===== src/rtl/pmic_status_reporter_pkg.sv =====
// ============================================================================
//  Module      : pmic_status_reporter_pkg
//  Description : Shared types and constants for the PMIC status reporter.
//                Frame length depends on STATUS_CHECKSUM_EN.
//  Revision    : 1.0  initial release
// ============================================================================
`default_nettype none

package pmic_status_reporter_pkg;

    typedef logic [1:0] state_t;
    localparam state_t ST_IDLE      = 2'd0;
    localparam state_t ST_SEND      = 2'd1;
    localparam state_t ST_WAIT_DONE = 2'd2;

    localparam logic [2:0] BYTE_SYNC   = 3'd0;
    localparam logic [2:0] BYTE_RAIL   = 3'd1;
    localparam logic [2:0] BYTE_VOLT   = 3'd2;
    localparam logic [2:0] BYTE_CURR   = 3'd3;
    localparam logic [2:0] BYTE_STATUS = 3'd4;
    localparam logic [2:0] BYTE_CHK    = 3'd5;

`ifdef STATUS_CHECKSUM_EN
    localparam logic [2:0] FRAME_LEN = 3'd6;
`else
    localparam logic [2:0] FRAME_LEN = 3'd5;
`endif
    localparam logic [2:0] FRAME_LAST = FRAME_LEN - 3'd1;

    localparam logic [7:0] DEFAULT_SYNC_BYTE    = 8'hA5;
    localparam int         OSCILLATOR_FREQUENCY = 4160000;

    // Frame payload captured at frame start and held until the frame ends.
    typedef struct packed {
        logic [7:0] rail;
        logic [7:0] volt;
        logic [7:0] curr;
        logic [7:0] status;
    } snapshot_t;

`ifdef STATUS_CHECKSUM_EN
    function automatic logic [7:0] frame_checksum(input logic [7:0] sync_byte,
                                                  input snapshot_t snap);
        return sync_byte ^ snap.rail ^ snap.volt ^ snap.curr ^ snap.status;
    endfunction
`endif

endpackage

`default_nettype wire


===== src/rtl/pmic_fault_latch.sv =====
// ============================================================================
//  Module      : pmic_fault_latch
//  Description : Sticky fault bank; set dominates a simultaneous clear.
//  Revision    : 1.0  initial release
// ============================================================================
`default_nettype none

module pmic_fault_latch
    import pmic_status_reporter_pkg::*;
#(
    parameter int WIDTH = 4
) (
    input  logic             i_clk,
    input  logic             i_rst_n,
    input  logic [WIDTH-1:0] i_set,
    input  logic             i_clear,
    output logic [WIDTH-1:0] o_latched,
    output logic             o_rising
);

    logic [WIDTH-1:0] latch_q;
    logic [WIDTH-1:0] latch_d;

    always_comb begin
        latch_d = i_clear ? '0 : latch_q;
        latch_d = latch_d | i_set;
    end

    always_ff @(posedge i_clk or negedge i_rst_n) begin
        if (!i_rst_n) begin
            latch_q <= '0;
        end else begin
            latch_q <= latch_d;
        end
    end

    assign o_latched = latch_q;
    // Only a 0->1 transition is news worth a report.
    assign o_rising  = |(i_set & ~latch_q);

endmodule

`default_nettype wire


===== src/rtl/pmic_status_reporter.sv =====
// ============================================================================
//  Module      : pmic_status_reporter
//  Description : Latches rail faults and serialises status frames to uart_tx.
//                Optional checksum byte enabled by macro STATUS_CHECKSUM_EN.
//  Revision    : 1.0  initial release
// ============================================================================
`default_nettype none

module pmic_status_reporter
    import pmic_status_reporter_pkg::*;
#(
    parameter int         NUM_RAILS     = 4,
    parameter int         REPORT_PERIOD = OSCILLATOR_FREQUENCY,
    parameter int         TX_TIMEOUT    = 20000,
    parameter logic [7:0] SYNC_BYTE     = DEFAULT_SYNC_BYTE
) (
    input  logic                 i_clk,
    input  logic                 i_rst_n,
    input  logic [NUM_RAILS-1:0] i_railGood,
    input  logic [NUM_RAILS-1:0] i_voltageFault,
    input  logic [NUM_RAILS-1:0] i_currentFault,
    input  logic [2:0]           i_stageGood,
    input  logic                 i_clearLatched,
    input  logic                 i_txBusy,
    input  logic                 i_txDone,
    output logic                 o_txBegin,
    output logic [7:0]           o_txData,
    output logic                 o_reportActive,
    output logic                 o_latchedFault,
    output logic                 o_txError
);

    localparam int PERIOD_W  = (REPORT_PERIOD > 1) ? $clog2(REPORT_PERIOD) : 1;
    localparam int TIMEOUT_W = $clog2(TX_TIMEOUT + 1);

    state_t                 state_q, state_d;
    logic                   pending_q, pending_d;
    logic [4:0]             seq_q, seq_d;
    logic [2:0]             idx_q, idx_d;
    logic [PERIOD_W-1:0]    period_q, period_d;
    logic [TIMEOUT_W-1:0]   tmo_q, tmo_d;
    snapshot_t              snap_q, snap_d;
    logic                   tx_begin_q, tx_begin_d;
    logic [7:0]             tx_data_q, tx_data_d;
    logic                   tx_error_q, tx_error_d;
    logic [NUM_RAILS-1:0]   rail_prev_q, rail_prev_d;
    logic [2:0]             stage_prev_q, stage_prev_d;
    logic                   prev_valid_q, prev_valid_d;

    logic [NUM_RAILS-1:0]   volt_latched;
    logic [NUM_RAILS-1:0]   curr_latched;
    logic                   volt_rising;
    logic                   curr_rising;
    logic                   frame_start;
    logic                   byte_fire;
    logic                   byte_done;
    logic                   frame_done;
    logic                   tmo_hit;
    logic                   period_hit;
    logic                   input_change;
    logic [7:0]             frame_byte;

    pmic_fault_latch #(.WIDTH(NUM_RAILS)) u_volt_latch (
        .i_clk     (i_clk),
        .i_rst_n   (i_rst_n),
        .i_set     (i_voltageFault),
        .i_clear   (i_clearLatched),
        .o_latched (volt_latched),
        .o_rising  (volt_rising)
    );

    pmic_fault_latch #(.WIDTH(NUM_RAILS)) u_curr_latch (
        .i_clk     (i_clk),
        .i_rst_n   (i_rst_n),
        .i_set     (i_currentFault),
        .i_clear   (i_clearLatched),
        .o_latched (curr_latched),
        .o_rising  (curr_rising)
    );

    assign frame_start = (state_q == ST_IDLE) && pending_q;
    assign byte_fire   = (state_q == ST_SEND) && !i_txBusy;
    assign byte_done   = (state_q == ST_WAIT_DONE) && i_txDone;
    assign frame_done  = byte_done && (idx_q == FRAME_LAST);
    assign tmo_hit     = (state_q == ST_WAIT_DONE) && !i_txDone &&
                         (tmo_q == TIMEOUT_W'(TX_TIMEOUT - 1));
    assign period_hit  = (period_q == PERIOD_W'(REPORT_PERIOD - 1));
    // The first cycle after reset has no valid history; the boot frame covers it.
    assign input_change = prev_valid_q &&
                          ((i_railGood != rail_prev_q) || (i_stageGood != stage_prev_q));

    always_ff @(posedge i_clk or negedge i_rst_n) begin
        if (!i_rst_n) begin
            state_q <= ST_IDLE;
        end else begin
            state_q <= state_d;
        end
    end

    always_comb begin
        state_d = state_q;
        case (state_q)
            ST_IDLE: begin
                if (pending_q) state_d = ST_SEND;
            end
            ST_SEND: begin
                if (!i_txBusy) state_d = ST_WAIT_DONE;
            end
            ST_WAIT_DONE: begin
                if (i_txDone) begin
                    state_d = (idx_q == FRAME_LAST) ? ST_IDLE : ST_SEND;
                end else if (tmo_hit) begin
                    state_d = ST_IDLE;
                end
            end
            default: state_d = ST_IDLE;
        endcase
    end

    always_comb begin
        frame_byte = 8'h00;
        case (idx_q)
            BYTE_SYNC:   frame_byte = SYNC_BYTE;
            BYTE_RAIL:   frame_byte = snap_q.rail;
            BYTE_VOLT:   frame_byte = snap_q.volt;
            BYTE_CURR:   frame_byte = snap_q.curr;
            BYTE_STATUS: frame_byte = snap_q.status;
`ifdef STATUS_CHECKSUM_EN
            BYTE_CHK:    frame_byte = frame_checksum(SYNC_BYTE, snap_q);
`endif
            default:     frame_byte = 8'h00;
        endcase
    end

    always_comb begin
        pending_d    = pending_q;
        seq_d        = seq_q;
        idx_d        = idx_q;
        snap_d       = snap_q;
        tx_begin_d   = byte_fire;
        tx_data_d    = byte_fire ? frame_byte : tx_data_q;
        tx_error_d   = tx_error_q;
        tmo_d        = (state_q == ST_WAIT_DONE) ? tmo_q + TIMEOUT_W'(1) : '0;
        rail_prev_d  = i_railGood;
        stage_prev_d = i_stageGood;
        prev_valid_d = 1'b1;

        if (frame_start || period_hit) begin
            period_d = '0;
        end else begin
            period_d = period_q + PERIOD_W'(1);
        end

        if (frame_start) begin
            pending_d     = 1'b0;
            idx_d         = BYTE_SYNC;
            snap_d.rail   = 8'(i_railGood);
            snap_d.volt   = 8'(volt_latched);
            snap_d.curr   = 8'(curr_latched);
            snap_d.status = {i_stageGood, seq_q};
        end

        if (byte_done && !frame_done) begin
            idx_d = idx_q + 3'd1;
        end

        if (frame_done) begin
            seq_d      = seq_q + 5'd1;
            tx_error_d = 1'b0;
        end

        if (tmo_hit) begin
            tx_error_d = 1'b1;
        end

        // New events win over the clear so nothing seen at frame start is lost.
        if (period_hit || input_change || volt_rising || curr_rising || tmo_hit) begin
            pending_d = 1'b1;
        end
    end

    always_ff @(posedge i_clk or negedge i_rst_n) begin
        if (!i_rst_n) begin
            pending_q    <= 1'b1;
            seq_q        <= '0;
            idx_q        <= '0;
            period_q     <= '0;
            tmo_q        <= '0;
            snap_q       <= '0;
            tx_begin_q   <= 1'b0;
            tx_data_q    <= '0;
            tx_error_q   <= 1'b0;
            rail_prev_q  <= '0;
            stage_prev_q <= '0;
            prev_valid_q <= 1'b0;
        end else begin
            pending_q    <= pending_d;
            seq_q        <= seq_d;
            idx_q        <= idx_d;
            period_q     <= period_d;
            tmo_q        <= tmo_d;
            snap_q       <= snap_d;
            tx_begin_q   <= tx_begin_d;
            tx_data_q    <= tx_data_d;
            tx_error_q   <= tx_error_d;
            rail_prev_q  <= rail_prev_d;
            stage_prev_q <= stage_prev_d;
            prev_valid_q <= prev_valid_d;
        end
    end

    assign o_txBegin      = tx_begin_q;
    assign o_txData       = tx_data_q;
    assign o_reportActive = (state_q != ST_IDLE);
    assign o_latchedFault = |{volt_latched, curr_latched};
    assign o_txError      = tx_error_q;

endmodule

`default_nettype wire


===== config.mk =====
export PLATFORM = asap7
export DESIGN_NAME = pmic_status_reporter
export DESIGN_NICKNAME = d
export VERILOG_FILES = /design/src/rtl/pmic_status_reporter_pkg.sv /design/src/rtl/pmic_fault_latch.sv /design/src/rtl/pmic_status_reporter.sv
export SDC_FILE = /design/constraint.sdc
export NUM_CORES = 1
export LEC_CHECK = 0
export BUFFER_PORTS_ARGS = -buffer_cell BUFx4_ASAP7_75t_R
export CORE_MARGIN = 1.2
export CORE_UTILIZATION = 55
export CORNER = TC
export DETAILED_ROUTE_END_ITERATION = 10
export PLACE_DENSITY = 0.8
export SYNTH_ARGS = -nofsm -noshare
export SYNTH_HDL_FRONTEND = slang
export SYNTH_HIERARCHICAL = 1
export SYNTH_MINIMUM_KEEP_SIZE = 0
export SYNTH_SLANG_ARGS = --single-unit
export TNS_END_PERCENT = 1

===== constraint.sdc =====
# times in ps, capacitances in fF
create_clock -name i_clk -period 300 [get_ports i_clk]
set_input_delay 15 -clock i_clk [delete_from_list [all_inputs] [get_ports i_clk]]
set_output_delay 15 -clock i_clk [all_outputs]
set_load 1 [all_outputs]

==> results.cfg, run 1 <==
[outcome]
status = complete, no violations

[die]
die-area_um2 = 174
io-pin-count = 32
core_um2 = 113
initial_core_util_pct = 56.8
die_x_um = 13.2
die_h_um = 13.2
num_rows = 39

[route]
drc = 0
wl_m2_um = 413
drt_iter0_drc = 114
ant_nets = 0
dr_wl_m4_um = 84
wl_um = 1130
vias = 4403
wl_per_cell_um = 1.65
top_layer = M5
routed-wl-m3_um = 609
drt-vias-per-instance = 6.42
dr.pass1.iters = 4

[grt]
grt_pass1_wl_um = 1900
grtUsageTotal_pct = 8.09
grt_pass1_vias = 4138
overflow = 0
grt_max_degree = 55

[clock_tree]
cts.sinks = 94
cts_resized = 0
cts_root_buf = BUFx4
clockBufferDepth = 2
cts_made_buffers = 9
clk_latency_ps = 64
cts_tree = built
cts_setup_buffers = 0
cts_max_level = 3
clk_pin_slew_worst_paths_ps = 26

[synth]
synth_area_leaders = DFFASRHQNx1 55%, AO21x1 5.0%, NAND2x1 4.5%
synth_xor_area_share_pct = 4.49
ys_types = 30
yosysSeqAreaShare_pct = 55.5
synth-seq-cells = 94
async_reset_ff_share_pct = 100
synth_area_um2 = 64.2
synth_compound_area_share_pct = 11.6
synth_top_area_share_pct = 55.5
synth_comb_area_leader = simple AND/OR/NAND/NOR gates
synth_warnings = 34
synth.largest_area_cell = DFFASRHQNx1
dominantRegCellSynth = DFFASRHQNx1
synthCells = 405
syn_avg_cell_area_um2 = 0.159
synth-simple-area-share_pct = 23.9
yosys-top-cells-count = 94 x DFFASRHQNx1, 38 x INVx1, 37 x AO21x1, 33 x NAND2x1, 28 x AND3x1
synth.most_common_cell = DFFASRHQNx1
synth_fa_ha_area_share_pct = 0

[sta]
fin_skew_ps = 4.08
max_freq_mhz = 3420
rsz0062_at_grt = no
slew_violations = 0
fin_crit_ps = 292
worstMarginPinSlew_ps = 245
slew_headroom_pct = 23.4
hold_viol_final = 0
min_period_over_period_pct = 97.4
setup_viol = 0

[power_and_ir_drop]
power_density_nw_per_um2 = 13700
p_leak_nw = 56.2
sw_frac_of_total_pct = 35.6
pwr-share-comb_pct = 39.0
p_clk_share_pct = 20.0
seqPwrFrac_pct = 40.9
switching_power_uw = 392
vdd_drop_max_uv = 4890
internal_power_uw = 710
p_total_mw = 1.10

[final_layout]
drive_above_1_share_pct = 31.9
n_fill_cell = 543
final_util_pct = 71.3
final_nets = 623
area.growth.synth_to_final_pct = 25.6
diodes = 0

[setup_path]
crit_arrival_ps = 341
end_kind = flip-flop
crit_type = flip-flop to flip-flop
worstPathMaxFanout = 4
critPathLaunchType = flip-flop
cp.required_ps = 348

[place]
io_buffers = 31
dpl.hpwl_um = 793
gp_congestion = 0.552

[job]
cap_violations = 0

[min_path]
holdCritPathClass = primary input to flip-flop
==> critical path: stages, from the launching register on <==
cell         delay [ps]
DFFASRHQNx1          66
OR5x1                61
OR4x1                44
OR4x1                49
XOR2x2               39
AND2x4               18
==> stage by stage <==
stage	std cells	TNS (ps)	area [um2]	hold slack (ps)	setup WS, ps
2_1_floorplan	497	-49.5	68.3	-11.7	-16.2
3_3_place_gp	617	0	75.0	29.6	14.9
3_5_place_dp	617	0	75.0	29.8	13.4
4_1_cts	686	0	80.7	2.64	7.17
5_1_grt	686	0	80.7	0.738	1.02
6_report	686	0	80.7	4.45	7.71
==> cell families (layout without fill, tap and decap cells) <==
| logic type | Yosys count | count (layout) |
|---|---|---|
| simple gates | 166 | 166 |
| flops | 94 | 94 |
| compound gates | 72 | 72 |
| buf+inv | 52 | 163 |
| xor+xnor | 18 | 18 |
| other cells | 3 | 95 |
==> cell type report <==
class	instances	area [um2]	share of cell area, %
flip-flops and latches	94	35.6	44.2
multi-input cells	256	25.7	31.9
repair buffers	109	9.45	11.7
tie cells	95	4.16	5.15
well taps	78	2.27	2.82
inverters	38	1.66	2.06
clock buffers	14	1.65	2.04
clock inverters	2	0.146	0.181
==> layer usage <==
metal,vias up,global-route usage (%)
M2,2472,17.9
M3,219,17.2
M1,1681,-
M4,31,2.28
M5,0,1.98
M7,-,0
M6,0,0
==> worst paths after layout <==
kind	startpoint	to	slack [ps]	depth (start not counted)
max in group asynchronous	i_rst_n	tmo_q[2]$_DFF_PN0_	180	5
min	i_txBusy	o_txData[1]$_DFFE_PN0P_	4	4
min reg2reg	o_txData[6]$_DFFE_PN0P_	o_txData[6]$_DFFE_PN0P_	57	1
min in group asynchronous	i_rst_n	pending_q$_DFFE_PN1P_	10	5
max reg2reg	period_q[4]$_DFF_PN0_	period_q[17]$_DFF_PN0_	8	5
max	period_q[4]$_DFF_PN0_	period_q[17]$_DFF_PN0_	8	5
==> cells in the final DEF (no fill, tap or decap), drive strengths merged <==
master	synthesis	routed
OR2	14	14
BUF	14	123
NOR2	15	15
OA211	5	5
NAND2	33	33
OR5	5	5
AOI21	7	7
AO21	37	37
AND3	36	36
AO22	2	2
XNOR2	10	10
AND4	5	5
OA21	5	5
DFFASRHQN	94	94
XOR2	8	8
OAI22	2	2
INV	38	40
TIEHI	3	95
AND2	16	16
OR3	22	22
AO221	3	3
OAI21	7	7
OR4	20	20
OA22	1	1
AO32	3	3
==> flip-flops by register name, indices dropped and copies added (netlist names), 2 cells and up <==
name and count:
period_q 22, state_q 2, seq_q 5, u_volt_latch/o_latched 4, tmo_q 15, snap_q 20, stage_prev_q 3, idx_q 3
rail_prev_q 4, u_curr_latch/o_latched 4, o_txData 8
==> power by group through the flow <==
| stage | clock (mW) | combinational, mW | sequential [mW] |
|---|---|---|---|
| 2_1_floorplan | 0 | 0.327 | 0.455 |
| 3_3_place_gp | 0 | 0.408 | 0.458 |
| 3_5_place_dp | 0 | 0.412 | 0.460 |
| 4_1_cts | 0.222 | 0.428 | 0.451 |
| 5_1_grt | 0.233 | 0.451 | 0.455 |
| 6_report | 0.221 | 0.430 | 0.451 |
==> repair_timing <==
action / in CTS / in global routing
hold endpoints to repair: 79 / 0
hold buffers: 53 / 0
setup endpoints to repair: 0 / 0
Power figures use the tool's default switching activity.
==> run 2, diff against run 1 <==
==> constraint.sdc (replaced) <==
# times in ps, capacitances in fF
create_clock -name i_clk -period 249 [get_ports i_clk]
set_input_delay 12.45 -clock i_clk [delete_from_list [all_inputs] [get_ports i_clk]]
set_output_delay 12.45 -clock i_clk [all_outputs]
set_load 1 [all_outputs]
==> run 2 against run 1 <==
The run now ends with setup timing unresolved. Clock-buffer cell count increased by 1. Design area increased by 4.5%. First-iteration DRC count decreased by 17%. Combinational power increased by 33%. Power increased by 27%. Non-clock buffer count increased by 37. Worst hold slack improved by 2.9 ps. Clock skew increased by 1.1 ps. Register-to-register slack got worse by 51 ps. Routed wire length increased by 5.1%. Sequential power increased by 20%. Critical path type unchanged.
==> results.cfg, run 2 (synthesis gave the netlist of run 1 again) <==
[outcome]
status = finished with violations
violations = setup timing

[job]
cap_violations = 0

[sta]
worstMarginPinSlew_ps = 221
rsz0062_at_grt = yes
fin_crit_ps = 292
slew_violations = 0
max_freq_mhz = 3420
slew_headroom_pct = 31.0
min_period_over_period_pct = 117
setup_viol = 26
hold_viol_final = 0
fin_skew_ps = 5.19
holdWs_ps = 7.38
worst_slack_ps = -43.0

[grt]
grt_pass1_vias = 4361
grt_pass1_wl_um = 2010
grtUsageTotal_pct = 8.64
grt_max_degree = 49
overflow = 0

[route]
vias = 4567
routed-wl-m3_um = 650
dr.pass1.iters = 4
drt-vias-per-instance = 6.32
wl_m2_um = 416
drt_iter0_drc = 95
ant_nets = 0
dr_wl_m4_um = 88
drc = 0
wl_um = 1190
wl_per_cell_um = 1.65

[power_and_ir_drop]
p_clk_share_pct = 20.6
power_density_nw_per_um2 = 16600
p_leak_nw = 63.5
sw_frac_of_total_pct = 34.3
pwr-share-comb_pct = 40.7
internal_power_uw = 920
seqPwrFrac_pct = 38.7
vdd_drop_max_uv = 6860
switching_power_uw = 480

[clock_tree]
clk_pin_slew_worst_paths_ps = 27
cts.sinks = 94
cts_root_buf = BUFx4
cts_max_level = 3
clockBufferDepth = 2
cts_tree = built
cts_made_buffers = 9
clk_latency_ps = 65

[final_layout]
reg_top3 = period_q (22), snap_q (20), tmo_q (15)
largest_register_ff_count = 22
area.growth.synth_to_final_pct = 31.3
final_nets = 660
drive_above_1_share_pct = 36.4
diodes = 0
final_common_cell = TIEHIx1
regMostFlops = period_q
final_cell_mix = 95 x TIEHIx1, 94 x DFFASRHQNx1, 57 x BUFx2
final_util_pct = 74.5

[setup_path]
worstRegToRegCells = 6
worstReg2RegEnd = period_q[14]$_DFF_PN0_
crit_type = flip-flop to flip-flop
cp_top_family = simple AND/OR/NAND/NOR gates
slowest_stage = DFFASRHQNx1
worstPathMaxFanout = 5
cp_cell_sequence = OR5x1, OR4x1, BUFx3, OR3x1, NAND2x1, AND3x2
end_kind = flip-flop
cp_num_buf_inv = 1
cp.required_ps = 296
reg2reg_slack_ps = -43
path_depth = 6
crit_arrival_ps = 339
setup.worst_path.start = period_q[1]$_DFF_PN0_
r2r_start = period_q[1]$_DFF_PN0_
critPathMaxStageDelay_ps = 65
crit_path_end = period_q[14]$_DFF_PN0_
critPathLaunchType = flip-flop

[place]
gp_congestion = 0.533
io_buffers = 31
dpl.hpwl_um = 836
pre_cts_ws_ps = -35.4

[die]
num_rows = 39
die_h_um = 13.2
core_um2 = 113
initial_core_util_pct = 56.8
io-pin-count = 32
die_x_um = 13.2
die-area_um2 = 174

[min_path]
holdCritPathClass = primary input to flip-flop
hp-start = i_stageGood[1]
==> run 2: changes by cell type in the layout (fill, tap and decap cells not counted), sizes merged <==
cell / change
BUF: +38
INV: -1
==> run 2: worst min-delay path by stage <==
stage,endpoint,slack (ps),cells past startpoint
after detailed placement,rail_prev_q[2]$_DFF_PN0_,27,1
after global routing,rail_prev_q[1]$_DFF_PN0_,4,4
after global placement,rail_prev_q[2]$_DFF_PN0_,27,1
final,stage_prev_q[1]$_DFF_PN0_,7,4
after CTS,o_txError$_DFFE_PN0P_,2,4
after floorplan,pending_q$_DFFE_PN1P_,-14,0
==> run 2: area by class of cell <==
| class | instances | area (um2) |
|---|---|---|
| Timing Repair Buffer | 146 | 12.8 |
| Clock inverter | 1 | 0.0729 |
| Tap cell | 78 | 2.27 |
| Multi-Input combinational cell | 256 | 25.7 |
| Clock buffer | 15 | 1.95 |
| Tie cell | 95 | 4.16 |
| Sequential cell | 94 | 35.6 |
| Inverter | 38 | 1.72 |
| Fill cell | 554 | 28.8 |
==> run 2: tightest hold or removal path: cells and delay by family <==
family	cells	cell delay, ps
buf+inv	4	77
==> run 2: timing repair <==
action	in CTS	in global routing
setup buffers	1	0
gates resized for setup	3	3
pin swaps	11	6
hold buffers	55	1
endpoints found under the setup margin	27	36
endpoints found under the hold margin	75	1
==> run 2: metrics by stage <==
step,setup TNS [ps],total power [mW],cell area [um2],instances
2_1_floorplan,-1062,0.941,68.3,497
3_3_place_gp,-471,1.09,78.0,650
3_5_place_dp,-491,1.10,78.0,650
4_1_cts,-602,1.40,84.2,722
5_1_grt,-817,1.45,84.3,723
6_report,-627,1.40,84.3,723
==> run 2: power by group through the flow <==
stage,Sequential (mW),Clock (mW),Combinational [mW]
after floorplan,0.548,0,0.394
after global placement,0.552,0,0.537
after detailed placement,0.553,0,0.544
after CTS,0.542,0.292,0.570
after global routing,0.547,0.303,0.597
final,0.542,0.289,0.570
==> run 2: metal layers <==
layer,global-route usage [%],share of wire [%],vias to the layer above
M4,1.72,7.4,35
M2,18.6,35,2561
M7,0,0,-
M5,3.16,3.0,0
M6,0,0,0
M1,-,-,1755
M3,18.6,55,216
